## src/rtl/multi_reset_generator.sv

```systemverilog
// multi_reset_generator
//   NUM_CH independent RESET pulse channels timed by one shared prescaler.
//   Each channel runs periodic, one-shot, force-high or force-low.
//   All durations are counted in prescaler ticks.
//
// Ports
//   clk          system clock
//   reset        asynchronous active-low reset; drives rst_out to all 1s
//   enable       per-channel run enable (does not gate force modes)
//   mode         2 bits per channel: 00 periodic, 01 force high, 10 force low, 11 one-shot
//   high_time    CNT_W bits per channel, high duration in ticks
//   low_time     CNT_W bits per channel, low duration in ticks
//   phase        CNT_W bits per channel, initial low delay (periodic only)
//   trigger      per-channel one-shot start level, sampled on ticks
//   tick_out     one-clk prescaler tick
//   rst_out      registered RESET outputs
//   period_done  one-clk pulse per completed period / one-shot pulse
//   period_count 16 bits per channel, saturating period counter
//                (present only with MULTI_RESET_GENERATOR_PERIOD_COUNT_EN defined)
//
// Channel states
//   IDLE  | output low, waiting for enable+tick (periodic) or trigger (one-shot)
//   PHASE | output low, counting down the initial phase delay
//   HIGH  | output high, counting down high_time
//   LOW   | output low, counting down low_time
module multi_reset_generator #(
    parameter int NUM_CH   = 4,
    parameter int CNT_W    = 16,
    parameter int PRESCALE = 100
) (
    input  logic                    clk,
    input  logic                    reset,
    input  logic [NUM_CH-1:0]       enable,
    input  logic [2*NUM_CH-1:0]     mode,
    input  logic [CNT_W*NUM_CH-1:0] high_time,
    input  logic [CNT_W*NUM_CH-1:0] low_time,
    input  logic [CNT_W*NUM_CH-1:0] phase,
    input  logic [NUM_CH-1:0]       trigger,
    output logic                    tick_out,
    output logic [NUM_CH-1:0]       rst_out,
    output logic [NUM_CH-1:0]       period_done
`ifdef MULTI_RESET_GENERATOR_PERIOD_COUNT_EN
    ,
    output logic [16*NUM_CH-1:0]    period_count
`endif
);

    localparam int              PS_W    = (PRESCALE > 2) ? $clog2(PRESCALE) : 1;
    localparam logic [PS_W-1:0] PS_LAST = PS_W'(PRESCALE - 1);
    localparam logic [CNT_W-1:0] ONE    = CNT_W'(1);

    localparam logic [1:0] MODE_PERIODIC = 2'b00;
    localparam logic [1:0] MODE_FORCE_HI = 2'b01;
    localparam logic [1:0] MODE_FORCE_LO = 2'b10;
    localparam logic [1:0] MODE_ONE_SHOT = 2'b11;

    typedef enum logic [1:0] {IDLE, PHASE, HIGH, LOW} state_t;

    typedef struct packed {
        state_t           st;
        logic [CNT_W-1:0] cnt;
        logic             out;
    } seg_t;

    // First segment of a period: a zero high_time skips straight to LOW.
    function automatic seg_t period_start(input logic [CNT_W-1:0] h, input logic [CNT_W-1:0] l);
        seg_t s;
        if (h != '0) begin
            s.st  = HIGH;
            s.cnt = h;
            s.out = 1'b1;
        end else begin
            s.st  = LOW;
            s.cnt = l;
            s.out = 1'b0;
        end
        return s;
    endfunction

    logic [PS_W-1:0] ps_cnt;

    always_ff @(posedge clk or negedge reset) begin
        if (!reset) begin
            ps_cnt <= '0;
        end else if (ps_cnt == PS_LAST) begin
            ps_cnt <= '0;
        end else begin
            ps_cnt <= ps_cnt + 1'b1;
        end
    end

    assign tick_out = (ps_cnt == PS_LAST);

    for (genvar i = 0; i < NUM_CH; i++) begin : g_ch
        logic [1:0]       md;
        logic [CNT_W-1:0] hi_in, lo_in, ph_in;
        logic             forced;
        state_t           state;
        logic [CNT_W-1:0] cnt, hi_q, lo_q;
        logic             one_shot, out_q, done_q;
        seg_t             fresh, held;

        assign md     = mode[2*i +: 2];
        assign hi_in  = high_time[CNT_W*i +: CNT_W];
        assign lo_in  = low_time[CNT_W*i +: CNT_W];
        assign ph_in  = phase[CNT_W*i +: CNT_W];
        assign forced = (md == MODE_FORCE_HI) || (md == MODE_FORCE_LO);
        // fresh: period start from the live fields (re-latch point);
        // held: period start from the fields latched when leaving IDLE.
        assign fresh  = period_start(hi_in, lo_in);
        assign held   = period_start(hi_q, lo_q);

        always_ff @(posedge clk or negedge reset) begin
            if (!reset) begin
                state    <= IDLE;
                cnt      <= '0;
                hi_q     <= '0;
                lo_q     <= '0;
                one_shot <= 1'b0;
                out_q    <= 1'b1;
                done_q   <= 1'b0;
            end else begin
                done_q <= 1'b0;
                if (forced) begin
                    state <= IDLE;
                    cnt   <= '0;
                    out_q <= (md == MODE_FORCE_HI);
                end else if (!enable[i]) begin
                    state <= IDLE;
                    cnt   <= '0;
                    out_q <= 1'b0;
                end else if (tick_out) begin
                    case (state)
                        IDLE: begin
                            out_q <= 1'b0;
                            if (md == MODE_PERIODIC) begin
                                hi_q     <= hi_in;
                                lo_q     <= lo_in;
                                one_shot <= 1'b0;
                                if (ph_in != '0) begin
                                    state <= PHASE;
                                    cnt   <= ph_in;
                                end else begin
                                    state <= fresh.st;
                                    cnt   <= fresh.cnt;
                                    out_q <= fresh.out;
                                end
                            end else if (md == MODE_ONE_SHOT && trigger[i]) begin
                                hi_q     <= hi_in;
                                one_shot <= 1'b1;
                                if (hi_in != '0) begin
                                    state <= HIGH;
                                    cnt   <= hi_in;
                                    out_q <= 1'b1;
                                end else begin
                                    done_q <= 1'b1;
                                end
                            end
                        end
                        PHASE: begin
                            if (cnt <= ONE) begin
                                state <= held.st;
                                cnt   <= held.cnt;
                                out_q <= held.out;
                            end else begin
                                cnt <= cnt - ONE;
                            end
                        end
                        HIGH: begin
                            if (cnt > ONE) begin
                                cnt <= cnt - ONE;
                            end else if (one_shot) begin
                                state  <= IDLE;
                                cnt    <= '0;
                                out_q  <= 1'b0;
                                done_q <= 1'b1;
                            end else if (lo_q != '0) begin
                                state <= LOW;
                                cnt   <= lo_q;
                                out_q <= 1'b0;
                            end else begin
                                // low_time of zero: period ends here, back-to-back HIGH
                                done_q <= 1'b1;
                                hi_q   <= hi_in;
                                lo_q   <= lo_in;
                                state  <= fresh.st;
                                cnt    <= fresh.cnt;
                                out_q  <= fresh.out;
                            end
                        end
                        LOW: begin
                            if (cnt > ONE) begin
                                cnt <= cnt - ONE;
                            end else begin
                                done_q <= 1'b1;
                                hi_q   <= hi_in;
                                lo_q   <= lo_in;
                                state  <= fresh.st;
                                cnt    <= fresh.cnt;
                                out_q  <= fresh.out;
                            end
                        end
                    endcase
                end else if (state == IDLE) begin
                    // covers reset release and leaving force-high between ticks
                    out_q <= 1'b0;
                end
            end
        end

        assign rst_out[i]     = out_q;
        assign period_done[i] = done_q;

`ifdef MULTI_RESET_GENERATOR_PERIOD_COUNT_EN
        logic [15:0] pcount;

        always_ff @(posedge clk or negedge reset) begin
            if (!reset) begin
                pcount <= '0;
            end else if (forced || !enable[i]) begin
                pcount <= '0;
            end else if (done_q && pcount != 16'hFFFF) begin
                pcount <= pcount + 16'd1;
            end
        end

        assign period_count[16*i +: 16] = pcount;
`endif
    end

endmodule

```

## config.mk

```make
export PLATFORM = ihp-sg13g2
export DESIGN_NAME = multi_reset_generator
export DESIGN_NICKNAME = d
export VERILOG_FILES = /design/src/rtl/multi_reset_generator.sv
export SDC_FILE = /design/constraint.sdc
export NUM_CORES = 1
export LEC_CHECK = 0
export BUFFER_PORTS_ARGS = -buffer_cell sg13g2_buf_1
export CORE_UTILIZATION = 35
export CTS_BUF_LIST = sg13g2_buf_4 sg13g2_buf_8
export CTS_CLUSTER_SIZE = 6
export DETAILED_ROUTE_END_ITERATION = 10
export GPL_TIMING_DRIVEN = 1
export PLACE_DENSITY = 0.63
export RECOVER_POWER = 50
export SLEW_MARGIN = 40
export SYNTH_ARGS = -nofsm -noshare
export SYNTH_HDL_FRONTEND = slang
export SYNTH_SLANG_ARGS = --single-unit
export TNS_END_PERCENT = 5
```

## constraint.sdc

```tcl
create_clock -name clk -period 1.95 [get_ports clk]
set_input_delay 0.195 -clock clk [delete_from_list [all_inputs] [get_ports clk]]
set_output_delay 0.195 -clock clk [all_outputs]
set_load 0.005 [all_outputs]
```

## Word level (Yosys, flattened, before mapping)

Index checks and enable logic that the tools add are counted.

- $add $sub $neg: 5
- $lt $le $gt $ge: 8
- Equality and inequality tests: 89
- Multiplexer cells: 273
- Bitwise logic cells: 4
- Reductions and logical operators: 64

Operator list:

| cell | count |
|---|---|
| 2-to-1 mux 16 bit | 92 |
| case mux 16 bit (3 select lines) | 8 |
| case mux 16 bit (4 select lines) | 4 |
| nonzero test 16 bit | 16 |
| 2-to-1 mux 18 bit | 8 |
| 2-to-1 mux 1 bit | 101 |
| != test 5 bit (second input constant) | 20 |
| 2-to-1 mux 2 bit | 47 |
| AND reduction 9 bit | 8 |
| greater-than comparator 16 x 1 -> 1 bit (second input constant) | 4 |
| <= comparator 16 x 1 -> 1 bit (second input constant) | 4 |
| subtractor 16 x 1 -> 16 bit (second input constant) | 4 |
| != test 4 bit (second input constant) | 12 |
| != test 2 bit (second input constant) | 20 |
| equality test 2 bit (second input constant) | 16 |
| case mux 2 bit (4 select lines) | 4 |
| AND reduction 6 bit | 4 |
| AND reduction 5 bit | 4 |
| equality test 2 x 1 -> 1 bit (second input constant) | 8 |
| logical NOT 2 bit | 8 |
| != test 4 x 1 -> 1 bit (second input constant) | 4 |
| case mux 1 bit (4 select lines) | 4 |
| AND reduction 4 bit | 4 |
| != test 3 x 1 -> 1 bit (second input constant) | 4 |
| other kinds (11) | 35 |

- Bits in registers: 219
- Input port bits: 210
- Word-level logic and storage cells: 472

## Longest topological paths before layout

- Word-level depth: 9
- Depth in mapped cells: 13
- Mapped depth without buffers: 7

## Least setup slack after synthesis

Ideal clock, no wire load.

- Path type: flip-flop to flip-flop
- From: register g_ch[1].cnt[1]
- To: register g_ch[1].hi_q[15]
- Setup time: 0.122 ns
- Data arrival time: 1.420 ns
- Data required time: 1.828 ns
- Slack: 0.408 ns
- Stages on the path, launching flop included: 12
- Cells stage by stage: dfrbpq_1 -> buf_1 -> nor4_1 -> and4_1 -> buf_4 -> and2_1 -> buf_4 -> nand2_1 -> a21oi_1 -> buf_8 -> buf_8 -> mux2_1

- Word-level cells in the longest chain between the ends: 3
- Elaborated cells on any way between the ends: 4
- Those cells by class: 1 x order compare; 2 x eq/ne; 1 x reduce/logical

RTL lines:

| element | RTL line | source |
|---|---|---|
| from (decl) | 99 | `logic [CNT_W-1:0] cnt, hi_q, lo_q;` |
| from (signal assigned) | 142 | `cnt <= ph_in;` |
| from (signal assigned) | 145 | `cnt <= fresh.cnt;` |
| from (signal assigned) | 153 | `cnt <= hi_in;` |
| greater-than comparator 16 x 1 -> 1 bit * | 170, 192 |  |
| != test 2 bit (no source line) | n/a |  |
| AND reduction 9 bit (no source line) * | n/a |  |
| to (signal assigned) | 149 | `hi_q <= hi_in;` |
| to (signal assigned) | 184 | `hi_q <= hi_in;` |
| to (signal assigned) | 196 | `hi_q <= hi_in;` |
| to (decl) | 99 |  |

Every way passes the cells marked *; elsewhere a longest branch is shown, timed or not.
A chain may end at the register's enable or synchronous reset.

## Worst setup path in the final report

- From: register g_ch[1].lo_q[11]
- To: register g_ch[1].lo_q[0]

- Word-level cells in the longest chain between the ends: 3

RTL lines:

| element | RTL line | source |
|---|---|---|
| from (decl) | 99 |  |
| from (signal assigned) | 138 | `lo_q <= lo_in;` |
| from (signal assigned) | 185 | `lo_q <= lo_in;` |
| from (signal assigned) | 197 | `lo_q <= lo_in;` |
| nonzero test 16 bit | 177 | `end else if (lo_q != '0) begin` |
| != test 2 bit (no source line) | n/a |  |
| AND reduction 9 bit (no source line) | n/a |  |

No other way between the ends.

==> metrics.md <==
| Metric | Value |
|---|---|
| Number of max-cap violations | `0` |
| XOR/XNOR share of the synthesized area | `0.0194` |
| Pint | `0.00824 W` |
| Post-synthesis compound-gate area fraction | `0.203` |
| Simple-gate share of the synthesized area | `0.214` |
| Ports | `219` |
| Starting density of the core | `0.353` |
| Die H | `320 um` |
| Worst Hold Depth | `2` |
| Worst setup EP type | `register` |
| Rel. slew slack | `0.843` |
| Slowest CP cell | `nor4_1` |
| First-pass GRT wire length | `roughly 120000 um` |
| Cell count of the worst reg-to-reg path | `7` |
| H-tree levels | `3` |
| CTS tree | `built` |
| Final #Nets | `2425` |
| CP Launch Type | `register` |
| Register area share after synthesis | `0.377` |
| Post-DP Area | `29700 um^2` |
| Layout Utilization | `0.382` |
| Initial detailed-routing violation count | `1229` |
| Leakage | `~3200 nW` |
| Most common cell after layout, fill and taps aside | `buf_1` |
| Logic pwr share | `0.072` |
| Max frequency | `543 MHz` |
| Die X | `320 um` |
| Final Instance Area | `30800 um^2` |
| RSZ-0062 raised after global routing | `no` |
| Setup Skew | `0.0140 ns` |
| Warnings, synthesis | `1` |
| Most frequent cells in the layout | `428 x buf_1, 219 x dfrbpq_1, 216 x o21ai_1, 148 x mux2_1, 140 x nor2_1` |
| Critical Path RT | `roughly 2.1 ns` |
| Clock slew at reported path FFs | `0.03 ns` |
| Worst skew pair latency | `between 0.3 and 0.4 ns` |
| Maximum cell stage delay along the critical path | `0.33 ns` |
| Drt wl/cell | `approximately 36 um` |
| Clock sinks | `219` |
| Post-DR vias/cell | `7.31` |
| Root buffer cell | `buf_8` |
| Core ar. | `80700 um^2` |
| Pwr Density | `327 nW/um^2` |
| Placed wire-length estimate | `between 60000 and 70000 um` |
| Crit path time final | `1.84 ns` |
| Sequential power share | `0.612` |
| Die area | `just over 100000 um^2` |
| ANT cells | `0` |
| CTS Buf Count | `46` |
| Post-route ant nets | `0` |
| Remaining DRCs | `0` |
| Overall Global Routing Usage | `0.0982` |
| Initial antenna violation count | `0` |
| Distinct cells, synth | `35` |
| Synth Net Count | `2170` |
| DR vias | `~16000` |
| Seq cells post-synth | `between 200 and 250` |
| Largest family of logic cells by synthesized area | `simple AND/OR/NAND/NOR gates` |
| WP data arrival | `2.02 ns` |
| Crit-path cells | `nor4_1 -> nand4_1 -> o21ai_1 -> nand3_1 -> a21oi_1 -> buf_1 -> mux2_1` |
| Area Overhead vs Synth | `8.37%` |
| Max-fanout violation count | `0` |
| I/O Buffers | `roughly 220` |
| Psw | `0.00183 W` |
| Gr ovfl total | `0` |
| CP Class | `register to register` |
| Fraction of power spent switching nets | `0.181` |
| Slew @ Worst Pin | `0.394 ns` |
| Period utilisation layout | `0.944` |
| Final number of hold-violating endpoints | `0` |
| Total wire length | `roughly 79000 um` |
| Number of global-route vias before repair | `16400` |
| Post-synthesis mux area share | `0.0944` |
| Hold Path Class | `input pin to register` |
| WL Metal4 | `approximately 5600 um` |
| Final setup violation count | `0` |
| Pin count of the biggest net entering global routing | `9` |
| Tapcell Cnt | `0` |
| Outcome | `completed` |
| WL Metal2 | `between 30000 and 40000 um` |
| Gpl congestion | `0.584` |
| Clk pwr share | `0.316` |
| Syn Inst Count | `1960` |
| Min Hold Slack | `0.0894 ns` |
| WL Metal3 | `38200 um` |
| Number of setup buffers added after CTS | `0` |
| Avg Cell Area, Syn | `14.5 um^2` |
| Max-slew violation count | `0` |
| Share of layout cells above drive strength 1 | `0.0410` |
| CP max FO | `5` |
| Row count | `75` |
| First-pass detailed-route iteration total | `5` |
| CTS Buffer Depth | `3` |
| Post-Syn Area | `~28000 um^2` |
| Worst VDD drop | `0.00541 V` |
## metal layers
metal | track usage | part of all wire
Metal2 | 0.220 | 0.44
Metal5 | 0.000269 | 0.0028
Metal4 | 0.00491 | 0.071
Metal3 | 0.172 | 0.48
## synth_stat cells
| cell type | instances | area share |
|---|---|---|
| dfrbpq_1 | 219 | 0.38 |
| o21ai_1 | 216 | 0.069 |
| buf_1 | 154 | 0.039 |
| mux2_1 | 148 | 0.094 |
| nor2_1 | 141 | 0.036 |
| nand2_1 | 136 | 0.035 |
| a21oi_1 | 135 | 0.043 |
| a22oi_1 | 90 | 0.034 |
| nor4_1 | 82 | 0.031 |
| inv_1 | 73 | 0.014 |
| a21o_1 | 68 | 0.030 |
| buf_2 | 68 | 0.022 |
| nand3_1 | 51 | 0.016 |
| nor3_1 | 50 | 0.016 |
| a221oi_1 | 49 | 0.025 |
| and2_1 | 40 | 0.013 |
| nand2b_1 | 35 | 0.011 |
| nand4_1 | 30 | 0.011 |
| or2_1 | 28 | 0.0089 |
| nor2b_1 | 25 | 0.0080 |
| xnor2_1 | 23 | 0.012 |
| buf_4 | 20 | 0.010 |
| xor2_1 | 15 | 0.0077 |
| and4_1 | 13 | 0.0066 |
| and3_1 | 10 | 0.0045 |
| or3_1 | 10 | 0.0045 |
| nand3b_1 | 7 | 0.0031 |
| buf_8 | 5 | 0.0041 |
| nor4_2 | 5 | 0.0038 |
| or4_1 | 5 | 0.0026 |
| nor3_2 | 3 | 0.0017 |
| a21oi_2 | 2 | 0.0010 |
| buf_16 | 2 | 0.0032 |
| nand2_2 | 1 | 0.00038 |
| nor2_2 | 1 | 0.00038 |
## sequential cells by signal, indices dropped and copies added (netlist names)
register,count
g_ch.one_shot,4
g_ch.state,8
g_ch.done_q,4
g_ch.hi_q,64
g_ch.out_q,4
ps_cnt,7
g_ch.lo_q,64
g_ch.cnt,64
## through the flow
| stage | total power [W] | setup WS [ns] | instances | setup TNS (ns) |
|---|---|---|---|---|
| global route | 0.0103 | 0.0161 | 2218 | 0 |
| detailed placement | 0.00694 | -0.0152 | 2167 | -0.0169 |
| floorplan | 0.00655 | 0.408 | 1960 | 0 |
| finish | 0.0101 | 0.109 | 2218 | 0 |
| CTS | 0.0101 | 0.102 | 2218 | 0 |
| global placement | 0.00693 | -0.0576 | 2167 | -0.0924 |
## power by group through the flow
stage	clock, W	combinational [W]	sequential (W)
floorplan	0	0.000346	0.00621
global route	0.00339	0.000789	0.00617
global placement	0	0.000713	0.00622
finish	0.00318	0.000725	0.00617
detailed placement	0	0.000715	0.00622
CTS	0.00320	0.000720	0.00617
## final timing paths
path                                              startpoint  slack, ns                      endpoint
worst max register to register  g_ch[1].lo_q[11]$_DFFE_PN0P_       0.11   g_ch[1].lo_q[0]$_DFFE_PN0P_
worst min-delay path                            low_time[44]       0.09  g_ch[2].lo_q[12]$_DFFE_PN0P_
worst min register to register           ps_cnt[1]$_DFF_PN0_       0.28           ps_cnt[1]$_DFF_PN0_
min in group asynchronous                              reset       0.25   g_ch[2].hi_q[0]$_DFFE_PN0P_
max in group asynchronous                              reset       0.81  g_ch[3].lo_q[14]$_DFFE_PN0P_
worst max-delay path            g_ch[1].lo_q[11]$_DFFE_PN0P_       0.11   g_ch[1].lo_q[0]$_DFFE_PN0P_
## cells by family after synthesis
group,count (synthesis)
compound gates,560
xor+xnor,38
mux,148
simple gates,673
flops,219
buf+inv,322
## layout make-up
class                   count  area (um^2)
fillers                  5211        49900
inverters                  73          397
clock inverters             2         12.7
clock buffers              49         1160
multi-input cells        1419        15100
flip-flops and latches    219        10700
repair buffers            456         3440
## timing repair
action	in CTS	in global routing
setup endpoints to repair	0	10
gates resized for setup	0	3
hold buffers	0	0
## critical path, delay by kind of cell, from the launching register on
family	cells	cell delay [ns]
AO/OA/AOI/OAI	2	0.43
buffers and inverters	1	0.21
flip-flops	1	0.19
multiplexers	1	0.19
AND/OR/NAND/NOR	3	0.69
Note: power is estimated with default switching activity, not from simulation.
